$ cat src/rtl/swacc_ctx_wr_ctl.sv
// swacc_ctx_wr_ctl: turns CEU context write/invalidate commands into ICM cache set/delete requests
module swacc_ctx_wr_ctl #(
    parameter int         DATA_WIDTH     = 256,
    parameter int         HEAD_WIDTH     = 128,
    parameter int         PIECE_NUM      = 2,
    parameter int         ENTRY_WIDTH    = 512,
    parameter int         INDEX_WIDTH    = 20,
    parameter int         ICM_ADDR_WIDTH = 64,
    parameter int         PHY_ADDR_WIDTH = 64,
    parameter int         TAG_WIDTH      = 6,
    parameter int         COUNT_MAX_LOG  = 3,
    parameter logic [3:0] OPC_WRITE      = 4'h1,
    parameter logic [3:0] OPC_INVALID    = 4'h2
) (
    input  logic                                                                  clk,
    input  logic                                                                  rst_n,
    input  logic                                                                  req_valid,
    input  logic [HEAD_WIDTH-1:0]                                                 req_head,
    input  logic                                                                  req_last,
    input  logic [DATA_WIDTH-1:0]                                                 req_data,
    output logic                                                                  req_ready,
    output logic                                                                  lookup_valid,
    output logic [INDEX_WIDTH-1:0]                                                lookup_head,
    input  logic                                                                  lookup_ready,
    input  logic                                                                  rsp_valid,
    input  logic [ICM_ADDR_WIDTH-1:0]                                             rsp_icm_addr,
    input  logic [PHY_ADDR_WIDTH-1:0]                                             rsp_phy_addr,
    output logic                                                                  rsp_ready,
    output logic                                                                  set_valid,
    output logic [TAG_WIDTH+2*COUNT_MAX_LOG+ICM_ADDR_WIDTH+PHY_ADDR_WIDTH-1:0]    set_head,
    output logic [ENTRY_WIDTH-1:0]                                                set_data,
    input  logic                                                                  set_ready,
    output logic                                                                  del_valid,
    output logic [TAG_WIDTH+ICM_ADDR_WIDTH+PHY_ADDR_WIDTH-1:0]                    del_head,
    input  logic                                                                  del_ready,
    output logic                                                                  err_valid,
    output logic [1:0]                                                            err_code,
    output logic                                                                  busy
);
    localparam int CW = $clog2(PIECE_NUM + 1);
    localparam logic [CW-1:0] LAST_BEAT = CW'(PIECE_NUM - 1);

    typedef enum logic [2:0] {IDLE, ADDR_REQ, ADDR_RSP, COLLECT, CACHE_SET, CACHE_DEL, DRAIN} state_t;

    state_t                    state_q, state_d;
    logic [INDEX_WIDTH-1:0]    idx_q, idx_d;
    logic                      wr_q, wr_d;
    logic [ICM_ADDR_WIDTH-1:0] icm_q, icm_d;
    logic [PHY_ADDR_WIDTH-1:0] phy_q, phy_d;
    logic [ENTRY_WIDTH-1:0]    entry_q, entry_d;
    logic [CW-1:0]             cnt_q, cnt_d;
    logic                      del_done_q, del_done_d;
    logic                      last_done_q, last_done_d;
    logic                      err_valid_q, err_valid_d;
    logic [1:0]                err_code_q, err_code_d;
    logic [3:0]                opc;
    logic                      beat, del_fire, unused_head;

    assign opc         = req_head[123:120];
    assign unused_head = ^req_head;
    assign beat        = req_valid && req_ready;
    assign del_fire    = del_valid && del_ready;

    // In CACHE_DEL the payload and the delete handshake complete independently; each is gated once done
    assign req_ready    = state_q == COLLECT || state_q == DRAIN || (state_q == CACHE_DEL && !last_done_q);
    assign lookup_valid = state_q == ADDR_REQ;
    assign lookup_head  = lookup_valid ? idx_q : '0;
    assign rsp_ready    = state_q == ADDR_RSP;
    assign set_valid    = state_q == CACHE_SET;
    assign set_head     = set_valid ? {TAG_WIDTH'(0), COUNT_MAX_LOG'(1), COUNT_MAX_LOG'(0), phy_q, icm_q} : '0;
    assign set_data     = entry_q;
    assign del_valid    = state_q == CACHE_DEL && !del_done_q;
    assign del_head     = del_valid ? {TAG_WIDTH'(0), phy_q, icm_q} : '0;
    assign err_valid    = err_valid_q;
    assign err_code     = err_code_q;
    assign busy         = state_q != IDLE;

    always_comb begin
        state_d     = state_q;
        idx_d       = idx_q;
        wr_d        = wr_q;
        icm_d       = icm_q;
        phy_d       = phy_q;
        entry_d     = entry_q;
        cnt_d       = cnt_q;
        del_done_d  = del_done_q || del_fire;
        last_done_d = last_done_q || (state_q == CACHE_DEL && beat && req_last);
        err_valid_d = 1'b0;
        err_code_d  = err_code_q;
        case (state_q)
            IDLE: if (req_valid) begin
                idx_d = req_head[64 +: INDEX_WIDTH];
                wr_d  = opc == OPC_WRITE;
                if (opc == OPC_WRITE || opc == OPC_INVALID) begin
                    state_d = ADDR_REQ;
                end else begin
                    state_d     = DRAIN;
                    err_valid_d = 1'b1;
                    err_code_d  = 2'd1;
                end
            end
            ADDR_REQ: if (lookup_ready) state_d = ADDR_RSP;
            ADDR_RSP: if (rsp_valid) begin
                icm_d   = rsp_icm_addr;
                phy_d   = rsp_phy_addr;
                state_d = wr_q ? COLLECT : CACHE_DEL;
            end
            COLLECT: if (beat) begin
                for (int i = 0; i < PIECE_NUM; i++)
                    if (cnt_q == CW'(i)) entry_d[i*DATA_WIDTH +: DATA_WIDTH] = req_data;
                cnt_d = cnt_q + 1'b1;
                if (cnt_q == LAST_BEAT) begin
                    state_d     = req_last ? CACHE_SET : DRAIN;
                    err_valid_d = !req_last;
                    err_code_d  = req_last ? err_code_q : 2'd3;
                end else if (req_last) begin
                    state_d     = IDLE;
                    err_valid_d = 1'b1;
                    err_code_d  = 2'd2;
                end
            end
            CACHE_SET: if (set_ready) state_d = IDLE;
            CACHE_DEL: if (del_done_d && last_done_d) state_d = IDLE;
            DRAIN: if (beat && req_last) state_d = IDLE;
            default: state_d = IDLE;
        endcase
        if (state_d == IDLE) begin
            icm_d       = '0;
            phy_d       = '0;
            entry_d     = '0;
            cnt_d       = '0;
            del_done_d  = 1'b0;
            last_done_d = 1'b0;
        end
    end

    always_ff @(posedge clk or negedge rst_n) begin
        if (!rst_n) begin
            state_q     <= IDLE;
            idx_q       <= '0;
            wr_q        <= 1'b0;
            icm_q       <= '0;
            phy_q       <= '0;
            entry_q     <= '0;
            cnt_q       <= '0;
            del_done_q  <= 1'b0;
            last_done_q <= 1'b0;
            err_valid_q <= 1'b0;
            err_code_q  <= 2'd0;
        end else begin
            state_q     <= state_d;
            idx_q       <= idx_d;
            wr_q        <= wr_d;
            icm_q       <= icm_d;
            phy_q       <= phy_d;
            entry_q     <= entry_d;
            cnt_q       <= cnt_d;
            del_done_q  <= del_done_d;
            last_done_q <= last_done_d;
            err_valid_q <= err_valid_d;
            err_code_q  <= err_code_d;
        end
    end
endmodule

$ cat config.mk
export PLATFORM = ihp-sg13g2
export DESIGN_NAME = swacc_ctx_wr_ctl
export DESIGN_NICKNAME = d
export VERILOG_FILES = /design/src/rtl/swacc_ctx_wr_ctl.sv
export SDC_FILE = /design/constraint.sdc
export NUM_CORES = 1
export LEC_CHECK = 0
export BUFFER_PORTS_ARGS = -buffer_cell sg13g2_buf_1
export CAP_MARGIN = 20
export CORE_AREA = 18 18 444 447
export DETAILED_ROUTE_END_ITERATION = 16
export DIE_AREA = 0 0 462 465
export HOLD_SLACK_MARGIN = 0.08
export MAX_ROUTING_LAYER = Metal4
export PLACE_DENSITY = 0.57
export SLEW_MARGIN = 20
export SYNTH_ARGS = -nofsm -noshare
export SYNTH_HDL_FRONTEND = slang
export SYNTH_SLANG_ARGS = --single-unit
$ cat constraint.sdc
create_clock -name clk -period 2.65 [get_ports clk]
set_input_delay 0.53 -clock clk [delete_from_list [all_inputs] [get_ports clk]]
set_output_delay 0.53 -clock clk [all_outputs]
set_load 0.01 [all_outputs]
# Yosys cells after proc, flatten, opt, wreduce, memory -nomap -nowiden
# Cells that the tools add are included.
# word_totals
register_bits,671
inputBits,520
output_inout_bits,815
elab_cells,105
# op_classes
add_sub_neg,1
n_eq_ne,14
n_mux,45
n_reduce_logical,33
# ops
operator,count
$mux W512,3
$mux W256,2
$mux W64,6
$mux W132,1
$mux W128,1
$mux W3,11
$pmux W3 S7,1
$mux W2,10
$mux W20,1
$reduce_bool A2 Y1,7
$eq A3 B3 Y1 const B,3
$logic_and A1 B1 Y1,8
$mux W1,7
$eq A3 B2 Y1 const B,2
$logic_not A3 Y1,2
$ne A2 B2 Y1 const B,3
$reduce_and A2 Y1,3
$reduce_and A3 Y1,2
$reduce_and A6 Y1,1
$logic_or A1 B1 Y1,5
$eq A4 B1 Y1 const B,1
$eq A4 B2 Y1 const B,1
$pmux W2 S2,1
$eq A3 B1 Y1 const B,1
other kinds (8),10

# Longest topological paths before layout
# Gate-level depths: netlist of the first run.
# logic_depth
ltp_word,13
depth_mapped,12
mapped_depth_nobuf,5

# Least setup slack after synthesis of the first run
# OpenSTA, ideal clock, no wires.
# synth_path
path_kind,input to register
start,input req_valid
end,register entry_q[143] (netlist: set_data[143])
setup_time_ps,127
arrival_time_ps,1526
required_ps,2523
setup_slack_ps,997
cell_stages,12
cell_sequence,buf_4 > inv_1 > nor2_2 > buf_8 > and2_1 > buf_8 > nor4_2 > buf_8 > buf_16 > buf_16 > buf_16 > a22oi_1
# synth_between
elab_chain_cells,10
word_cells_on_any_way,17
# synth_lines
element,line_no,source
"start, declared",17,"input logic req_valid,"
$logic_and A1 B1 Y1,61,assign beat = req_valid && req_ready;
$logic_and A1 B1 Y1 (2 in series),87,last_done_d = last_done_q || (state_q == CACHE_DEL && beat && req_last);
$logic_or A1 B1 Y1,87,
$logic_and A1 B1 Y1,123,CACHE_DEL: if (del_done_d && last_done_d) state_d = IDLE;
$mux W3,123,
$pmux W3 S7,90,case (state_q)
$logic_not A3 Y1,127,if (state_d == IDLE) begin
$reduce_bool A2 Y1 (no source line),-,
$reduce_and A3 Y1 (no source line),-,
"end signal, assigned",156,entry_q <= entry_d;
"end, declared",50,"logic [ENTRY_WIDTH-1:0] entry_q, entry_d;"
# Several ways; a longest one is shown, not always the timed one.
# A chain may end at the register's enable or synchronous reset.

# Final worst setup path of the first run
# layout_path
start,register state_q[0]
end,output del_head[107]
# layout_between
elab_chain_cells,3
# layout_lines
element,line_no,source
"start, declared",45,"state_t state_q, state_d;"
"start signal, assigned",151,state_q <= state_d;
$eq A3 B3 Y1,72,assign del_valid = state_q == CACHE_DEL && !del_done_q;
$logic_and A1 B1 Y1,72,
$mux W128,73,"assign del_head = del_valid ? {TAG_WIDTH'(0), phy_q, icm_q} : '0;"
"end, declared",34,"output logic [TAG_WIDTH+ICM_ADDR_WIDTH+PHY_ADDR_WIDTH-1:0] del_head,"
# No other way between the ends.

==> flow_metrics.env, run 1 <==
export IMPL_initial_core_util_pct=31.33
export IMPL_drc=0
export IMPL_clock_latency_ps=360
export IMPL_grt_overflow=0
export IMPL_grt_pass1_vias=32510
export IMPL_whs_ps=282.1
export IMPL_p_leak_nw=7182
export IMPL_cp_start_kind="flip-flop"
export IMPL_port_buffers=1213
export IMPL_fin_cells=5024
export IMPL_ys_warn_count=1
export IMPL_synth_cell_types=32
export IMPL_fillers=11450
export IMPL_finalCoreUtilization_pct=39.92
export IMPL_hold_path_startpoint="set_data[353]"
export IMPL_seq_area_frac_synth_pct=57.72
export IMPL_hold_viol=0
export IMPL_wire_per_inst_um=41.69
export IMPL_track_usage_pct=16.70
export IMPL_hold_buffers=0
export IMPL_placement_rows=113
export IMPL_cp_arrival_ps=1880
export IMPL_dr_wl_metal4_um=10640
export IMPL_worst_path_max_fanout=8
export IMPL_period_minus_slack_ps=2408
export IMPL_io_pins=1335
export IMPL_vias=32000
export IMPL_routed_wl_metal3_um=98870
export IMPL_antenna_left=0
export IMPL_drt_iter0_markers=2159
export IMPL_avgSynthCellArea_um2=17.15
export IMPL_ys_ff_latch=671
export IMPL_drive_gt1_share_pct=4.063
export IMPL_slew_violations=0
export IMPL_vdd_ir_drop_max_v=0.02199
export IMPL_syn_instance_count=3323
export IMPL_grt_pass1_wl_um=287900
export IMPL_antenna_found_initial=4
export IMPL_clock_fmax_mhz=415.2
export IMPL_coreArea_um2=181900
export IMPL_synth_ff_type="dfrbpq_1"
export IMPL_critical_path_class="reg2out"
export IMPL_rsz0062_at_grt="no"
export IMPL_topRoutingLayerUsed="Metal4"
export IMPL_setup_viol=0
export IMPL_end_kind="output port"
export IMPL_max_slew_margin_pct=78.25
export IMPL_cts_root_buf="buf_16"
export IMPL_placed_area_um2=67460
export IMPL_die_h_um=465
export IMPL_routed_wl_um=209500
export IMPL_path_clk_slew_ps=30
export IMPL_worst_pin_slew_ps=545.3
export IMPL_period_share_pct=90.88
export IMPL_drv_fanout=1
export IMPL_dieArea_um2=214800
export IMPL_dp_cells=4907
export IMPL_htreeDepth=4
export IMPL_die_x_um=462
export IMPL_required_ps=2120
export IMPL_final_setup_tns_ps=0
export IMPL_syn_area_um2=56980
export IMPL_post_route_cell_area_um2=72610
export IMPL_cap_violations=0
export IMPL_post_cts_resized=1
export IMPL_clock_path_buffers=3
export IMPL_r2r_setup_slack_ps=580
export IMPL_drt_pass1_iter_count=4
export IMPL_gp_congestion=0.9107
export IMPL_grt_max_degree=17
export IMPL_hp_class="reg2reg"
export IMPL_power_density_nw_per_um2=448.8
export IMPL_status="complete, but fails checks"
export IMPL_cp_startpoint="state_q[0]"
export IMPL_cts_num_sinks=671
export IMPL_nets=5530
export IMPL_cts_tree="done"
export IMPL_wl_metal2_um=99940
export IMPL_skew_ps=13.36
export IMPL_violations="max-fanout violations"
export IMPL_cts_setup_buffers=0
export IMPL_dpl_hpwl_um=177200
export IMPL_r2r_start="state_q[1]"
export IMPL_area_delta_synth_final_pct=27.43
export IMPL_avgViaCountPerCell=6.369
export IMPL_numCtsBuffers=101
export IMPL_nWellTaps=0
## final timing paths
kind                                       to  cells after the start
max in group asynchronous        set_data[69]                      5
worst min-delay path            set_data[353]                      2
worst max-delay path            del_head[107]                      7
worst max register to register       phy_q[2]                     10
min in group asynchronous       set_data[375]                      2
worst min register to register  set_data[353]                      2
## power breakdown
part | switching [mW] | internal (mW)
clock | 3.21 | 6.18
combinational | 4.95 | 2.18
sequential | 0.720 | 15.3
## registers in the layout, indices dropped and copies added, names as in the netlist
register,flops
state_q,3
icm_q,64
cnt_q,2
err_valid,1
wr_q,1
last_done_q,1
del_done_q,1
err_code,2
idx_q,20
set_data,512
phy_q,64
## per-layer routing
metal | up-vias | global-route usage, %
Metal1 | 15150 | -
Metal2 | 15880 | 27.93
Metal3 | 967 | 20.32
Metal4 | 0 | 0.9377
Metal5 | - | -
## cells in the mapped netlist, types with 3 or more instances
master,n,area [µm²]
nand2_1,1289,9355
dfrbpq_1,671,32870
a22oi_1,645,6997
and2_1,279,2531
buf_1,124,899.9
buf_2,119,1080
buf_4,68,987.0
buf_8,26,613.3
mux2_1,20,362.9
buf_16,13,589.7
nor2_1,9,65.32
o21ai_1,9,81.65
a21oi_1,7,63.50
inv_1,7,38.10
nand3_1,5,45.36
nand2b_1,4,36.29
nor2b_1,3,27.22
nor3_1,3,27.22
## stage by stage
| step | worst slack (ps) | power, mW |
|---|---|---|
| floorplan | 997.0 | 21.11 |
| global placement | 341.2 | 23.11 |
| detailed placement | 330.1 | 23.18 |
| CTS | 172.3 | 32.53 |
| global route | 51.85 | 33.74 |
| finish | 241.8 | 32.59 |
## layout by cell type (no fill, tap or decap), drive strengths merged, types with 5 or more instances in the layout
cell type,netlist,layout
mux2,20,20
nand3,5,5
and2,279,279
a22oi,645,645
dfrbpq,671,671
nand2,1289,1289
tielo,1,17
buf,350,2031
o21ai,9,9
nor3,5,5
inv,8,9
nor2,11,11
a21oi,7,7
## cell type report
cell class / instances / area, µm² / share of cell area (%)
Sequential cell: 671 / 32870 / 45.27
Multi-Input combinational cell: 2293 / 19890 / 27.39
Timing Repair Buffer: 1918 / 14530 / 20.01
Clock buffer: 113 / 5126 / 7.060
Tie cell: 17 / 123.4 / 0.1699
Inverter: 8 / 45.36 / 0.06247
Antenna cell: 3 / 16.33 / 0.02249
Clock inverter: 1 / 5.443 / 0.007497
## kinds of logic (layout without fill, tap and decap cells)
group / Yosys count / in the layout / synth area share (%)
flops: 671 / 671 / 57.72
mux: 20 / 20 / 0.6372
compound gates: 663 / 663 / 12.59
buf+inv: 358 / 2040 / 7.401
xor+xnor: 4 / 4 / 0.1019
other cells: 1 / 20 / 0.01274
simple gates: 1606 / 1606 / 21.55
## worst max-delay path: stages, from the launching register on
cell and delay, ps:
dfrbpq_1 180, buf_1 170, inv_2 80, nor3_2 430, buf_8 200, buf_1 170
and2_1 150, buf_1 140
No activity file was read; power rests on OpenSTA's default activity.
==> inputs of run 2 (changes only) <==
==> config.mk (replaced) <==
export PLATFORM = ihp-sg13g2
export DESIGN_NAME = swacc_ctx_wr_ctl
export DESIGN_NICKNAME = d
export VERILOG_FILES = /design/src/rtl/swacc_ctx_wr_ctl.sv
export SDC_FILE = /design/constraint.sdc
export NUM_CORES = 1
export LEC_CHECK = 0
export ABC_AREA = 1
export BUFFER_PORTS_ARGS = -buffer_cell sg13g2_buf_1
export CAP_MARGIN = 20
export CORE_AREA = 18 18 434 437
export CTS_BUF_LIST = sg13g2_buf_4 sg13g2_buf_8
export DETAILED_ROUTE_END_ITERATION = 16
export DIE_AREA = 0 0 452 455
export HOLD_SLACK_MARGIN = 0.08
export PLACE_DENSITY = 0.6
export SLEW_MARGIN = 20
export SYNTH_ARGS = -nofsm -noshare
export SYNTH_HDL_FRONTEND = slang
export SYNTH_SLANG_ARGS = --single-unit
==> flow_metrics.env, run 2 <==
export IMPL_routed_wl_um=190100
export IMPL_antenna_left=0
export IMPL_seq_area_frac_synth_pct=57.17
export IMPL_placement_rows=110
export IMPL_grt_pass1_vias=31290
export IMPL_slowest_delay_ps=250
export IMPL_ys_warn_count=1
export IMPL_p_leak_nw=6715
export IMPL_drv_fanout=1
export IMPL_nWellTaps=0
export IMPL_skew_ps=37.79
export IMPL_topRoutingLayerUsed="Metal5"
export IMPL_cts_root_buf="buf_8"
export IMPL_synth_cell_types=28
export IMPL_most_common_layout_cells="1780 x buf_1, 1029 x nand3_1, 722 x nand2_1"
export IMPL_initial_core_util_pct=33.27
export IMPL_drt_iter0_markers=1850
export IMPL_fin_ws_ps=278.6
export IMPL_area_delta_synth_final_pct=21.04
export IMPL_synth_ff_type="dfrbpq_1"
export IMPL_worst_path_max_fanout=8
export IMPL_syn_area_um2=57500
export IMPL_synth_cells_most_frequent="1029 x nand3_1, 723 x nand2_1, 671 x dfrbpq_1"
export IMPL_path_clk_slew_ps=30
export IMPL_place_ws_ps=79.95
export IMPL_grt_pass1_wl_um=264700
export IMPL_gp_congestion=0.6389
export IMPL_synthTopCellsByArea="dfrbpq_1 57%, nand3_1 16%, nand2_1 9.1%"
export IMPL_ys_ff_latch=671
export IMPL_setup_viol=0
export IMPL_required_ps=2120
export IMPL_hp_class="in2reg"
export IMPL_clock_fmax_mhz=421.7
export IMPL_cts_tree="done"
export IMPL_dp_cells=4968
export IMPL_dieArea_um2=205700
export IMPL_vias=30470
export IMPL_grt_max_degree=17
export IMPL_dpl_hpwl_um=160500
export IMPL_clock_path_buffers=3
export IMPL_routed_wl_metal3_um=92030
export IMPL_die_x_um=452
export IMPL_end_kind="output port"
export IMPL_syn_instance_count=3437
export IMPL_path_common_cell="buf_1"
export IMPL_cts_num_sinks=671
export IMPL_grt_overflow=0
export IMPL_dr_wl_metal4_um=6781
export IMPL_numCtsBuffers=103
export IMPL_fin_cells=5091
export IMPL_drive_gt1_share_pct=5.206
export IMPL_period_minus_slack_ps=2371
export IMPL_cp_arrival_ps=1840
export IMPL_critical_path_class="reg2out"
export IMPL_slew_violations=0
export IMPL_worst_path_max_delay_cell="dfrbpq_1"
export IMPL_hold_viol=0
export IMPL_cp_start_kind="flip-flop"
export IMPL_track_usage_pct=11.52
export IMPL_power_density_nw_per_um2=469.3
export IMPL_hold_buffers=0
export IMPL_violations="max-fanout violations"
export IMPL_nets=5596
export IMPL_worst_pin_slew_ps=478.4
export IMPL_avgSynthCellArea_um2=16.73
export IMPL_coreArea_um2=172800
export IMPL_io_pins=1335
export IMPL_clock_latency_ps=430
export IMPL_htreeDepth=4
export IMPL_final_setup_tns_ps=0
export IMPL_period_share_pct=89.49
export IMPL_cap_violations=0
export IMPL_wl_metal2_um=91140
export IMPL_antenna_found_initial=1
export IMPL_status="complete, but fails checks"
export IMPL_drt_pass1_iter_count=5
export IMPL_whs_ps=282.5
export IMPL_max_slew_margin_pct=80.92
export IMPL_rsz0062_at_grt="no"
export IMPL_largest_reg_flops=512
export IMPL_drc=0
export IMPL_vdd_ir_drop_max_v=0.01615
export IMPL_layout_commonest_cell="buf_1"
export IMPL_die_h_um=455
export IMPL_synth_area_leader_cell="dfrbpq_1"
export IMPL_synth_most_common_cell="nand3_1"
export IMPL_wire_per_inst_um=37.34
export IMPL_port_buffers=1213
export IMPL_avgViaCountPerCell=5.984
export IMPL_netlist_area_leader_share_pct=57.17
export IMPL_path_cells="nor2_1 > nand2_2 > buf_1 > buf_1 > buf_1 > buf_1 > nor2_1 > buf_1"
-- run 2: changes by cell type after synthesis, moves of 14 or more --
cell | previous run | this run
a22oi_1 | 645 | 1
nor2b_1 | 3 | 22
a21oi_1 | 7 | 133
buf_1 | 124 | 186
buf_16 | 13 | 27
and2_1 | 279 | 0
nand3_1 | 5 | 1029
nor2_1 | 9 | 266
buf_2 | 119 | 13
inv_1 | 7 | 148
nand2_2 | 0 | 66
nand2_1 | 1289 | 723
-- run 2: layout make-up --
type                    instances  area (µm²)
multi-input cells            2283       19270
clock buffers                 115        2713
fillers                     10950      103200
flip-flops and latches        671       32870
diodes                          1       5.443
clock inverters                 4       38.10
inverters                     153       865.5
tie cells                      17       123.4
repair buffers               1847       13710
-- run 2: cells by family (layout without fill, tap and decap cells) --
family | count (synthesis) | after routing | share of synthesized area, %
and+or+nand+nor | 2121 | 2121 | 30.60
muxes | 20 | 20 | 0.6311
DFF | 671 | 671 | 57.17
AOI/OAI and AO/OA | 142 | 142 | 2.262
other | 1 | 18 | 0.01262
buffers and inverters | 482 | 2119 | 9.322
-- run 2: final timing paths --
| kind | endpoint | startpoint | cells after the start | slack, ps |
|---|---|---|---|---|
| max | set_head[116] | state_q[1] | 8 | 280 |
| min | set_data[398] | req_data[142] | 3 | 280 |
| max reg2reg | set_data[113] | state_q[1] | 15 | 370 |
| min reg2reg | set_data[454] | set_data[454] | 2 | 290 |
| max in group asynchronous | set_data[249] | rst_n | 6 | 1230 |
| min in group asynchronous | set_data[304] | rst_n | 2 | 820 |
-- run 2: layer usage --
metal / GRT usage [%] / up-vias
Metal4: 0.4656 / 14
Metal1: - / 15110
Metal3: 20.02 / 749
Metal5: 0 / -
Metal2: 26.07 / 14600
-- run 2: repair_timing --
item,in CTS,in global routing
gates resized for setup,0,4
setup endpoints to repair,0,78
setup buffers,0,3
-- run 2: critical path: cells and delay by family, from the launching register on --
kind                   cells  cell delay [ps]
AND/OR/NAND/NOR            3              360
flip-flops                 1              250
buffers and inverters      5              840
-- run 2: stage by stage --
| step | total power, mW | instance area [µm²] | util, % |
|---|---|---|---|
| after floorplan | 25.75 | 57610 | - |
| after global placement | 26.64 | 66760 | 38.63 |
| after detailed placement | 26.76 | 66800 | 38.65 |
| after CTS | 32.61 | 69550 | 40.24 |
| after global routing | 34.23 | 69590 | 40.26 |
| final | 32.67 | 69600 | 40.27 |
-- run 2: power by group --
part           switching, mW  total, mW  internal, mW
sequential             0.782       17.4          16.6
clock                   2.71       5.91          3.20
combinational           6.56       9.38          2.82
==> inputs of run 3 (changes only) <==
--- a/config.mk
+++ b/config.mk
@@ -12,6 +12,7 @@
 export CTS_BUF_LIST = sg13g2_buf_4 sg13g2_buf_8
 export DETAILED_ROUTE_END_ITERATION = 16
 export DIE_AREA = 0 0 452 455
+export GPL_TIMING_DRIVEN = 0
 export HOLD_SLACK_MARGIN = 0.08
 export PLACE_DENSITY = 0.6
 export SLEW_MARGIN = 20
==> flow_metrics.env, run 3 (synthesis results as in run 2) <==
export IMPL_routed_wl_um=216600
export IMPL_cts_num_sinks=671
export IMPL_drc=0
export IMPL_wire_per_inst_um=41.61
export IMPL_io_pins=1335
export IMPL_p_leak_nw=6597
export IMPL_worst_pin_slew_ps=446.6
export IMPL_cap_violations=0
export IMPL_wl_metal2_um=100600
export IMPL_slowest_delay_ps=180
export IMPL_most_common_layout_cells="1796 x buf_1, 1029 x nand3_1, 723 x nand2_1"
export IMPL_drt_pass1_iter_count=5
export IMPL_fillers=10860
export IMPL_clock_path_buffers=3
export IMPL_clock_fmax_mhz=400.2
export IMPL_end_kind="output port"
export IMPL_cts_tree="done"
export IMPL_drv_fanout=1
export IMPL_gp_congestion=0.6315
export IMPL_vdd_ir_drop_max_v=0.01445
export IMPL_numCtsBuffers=102
export IMPL_antenna_found_initial=0
export IMPL_grt_overflow=0
export IMPL_largest_reg_flops=512
export IMPL_path_cells="buf_8 > nor2_1 > nand2_1 > buf_1 > buf_1 > buf_2 > buf_1 > buf_1 > nor2_2 > buf_1"
export IMPL_nWellTaps=0
export IMPL_hp_class="in2reg"
export IMPL_path_common_cell="buf_1"
export IMPL_max_slew_margin_pct=82.19
export IMPL_violations="max-fanout violations"
export IMPL_cts_root_buf="buf_8"
export IMPL_rsz0062_at_grt="no"
export IMPL_skew_ps=38.38
export IMPL_status="complete, but fails checks"
export IMPL_hold_viol=0
export IMPL_critical_path_class="reg2out"
export IMPL_avgViaCountPerCell=6.155
export IMPL_vias=32030
export IMPL_routed_wl_metal3_um=106100
export IMPL_period_share_pct=94.29
export IMPL_antenna_left=0
export IMPL_required_ps=2120
export IMPL_grt_pass1_vias=32410
export IMPL_drive_gt1_share_pct=6.978
export IMPL_setup_viol=0
export IMPL_period_minus_slack_ps=2499
export IMPL_die_x_um=452
export IMPL_track_usage_pct=13.10
export IMPL_nets=5707
export IMPL_grt_max_degree=17
export IMPL_cp_start_kind="flip-flop"
export IMPL_area_delta_synth_final_pct=25.70
export IMPL_initial_core_util_pct=33.27
export IMPL_whs_ps=287.3
export IMPL_path_clk_slew_ps=40
export IMPL_coreArea_um2=172800
export IMPL_slew_violations=0
export IMPL_layout_commonest_cell="buf_1"
export IMPL_worst_path_max_fanout=8
export IMPL_htreeDepth=4
export IMPL_clock_latency_ps=430
export IMPL_finalCoreUtilization_pct=41.82
export IMPL_dieArea_um2=205700
export IMPL_power_density_nw_per_um2=521.5
export IMPL_dr_wl_metal4_um=9002
export IMPL_port_buffers=1211
export IMPL_cp_arrival_ps=1970
export IMPL_grt_pass1_wl_um=294500
export IMPL_worst_path_max_delay_cell="dfrbpq_1"
export IMPL_die_h_um=455
export IMPL_dpl_hpwl_um=184400
export IMPL_placement_rows=110
export IMPL_drt_iter0_markers=2137
-- run 3: cell count changes in the layout (fill, tap and decap cells not counted), sizes merged --
cell       previous run  this run
antennanp             1         2
buf                1962      2072
inv                 157       159
-- run 3: final timing paths --
path                                  start       endpoint  slack, ps  cells after the start
max in group asynchronous             rst_n  set_data[423]        610                      7
max                              state_q[1]  set_head[111]        150                     10
min reg2reg                   set_data[442]  set_data[442]        290                      2
min                        rsp_icm_addr[20]      icm_q[20]        290                      3
max reg2reg                      state_q[2]   set_data[73]        210                     19
min in group asynchronous             rst_n  set_data[371]        860                      3
-- run 3: through the flow --
step | setup WS (ps) | total power, mW | std cells | TNS, ps | area, µm²
after floorplan | 888.0 | 25.75 | 3453 | 0 | 57610
after global placement | -14990 | 30.99 | 4664 | -9711570 | 66400
after detailed placement | -1193 | 32.04 | 5080 | -294860 | 69420
after CTS | -12.48 | 37.62 | 5199 | -20.60 | 72190
after global routing | 6.753 | 39.38 | 5202 | 0 | 72260
final | 151.4 | 37.69 | 5204 | 0 | 72270
-- run 3: layout make-up --
class                           instances  area (µm²)  share of cell area, %
Sequential cell                       671       32870                  45.48
Multi-Input combinational cell       2283       19290                  26.69
Timing Repair Buffer                 1630       11920                  16.49
Buffer                                329        4496                  6.221
Clock buffer                          113        2665                  3.688
Inverter                              153       863.7                  1.195
Tie cell                               17       123.4                 0.1707
Clock inverter                          6       38.10                0.05272
Antenna cell                            2       10.89                0.01506
-- run 3: routing by layer --
layer | vias up | global-route usage, % | share of wire [%]
Metal5 | - | 0.03467 | 0.39
Metal4 | 29 | 0.4276 | 4.2
Metal3 | 1064 | 23.23 | 49
Metal2 | 15560 | 29.18 | 46
Metal1 | 15380 | - | -
-- run 3: worst max-delay path, delay by kind of cell (launching register included) --
kind	cells	cell delay, ps
buffers and inverters	7	1040
and+or+nand+nor	3	330
DFF	1	180
-- run 3: power by group --
group / switching [mW] / internal [mW] / total, mW
sequential: 0.689 / 16.6 / 17.3
combinational: 8.49 / 6.00 / 14.5
clock: 2.78 / 3.14 / 5.93
-- run 3: what timing repair did --
action | in CTS | in global routing
hold buffers | 0 | 0
setup buffers | 0 | 3
endpoints found under the setup margin | 357 | 151
pin swaps | 0 | 2
gates resized for setup | 18 | 17
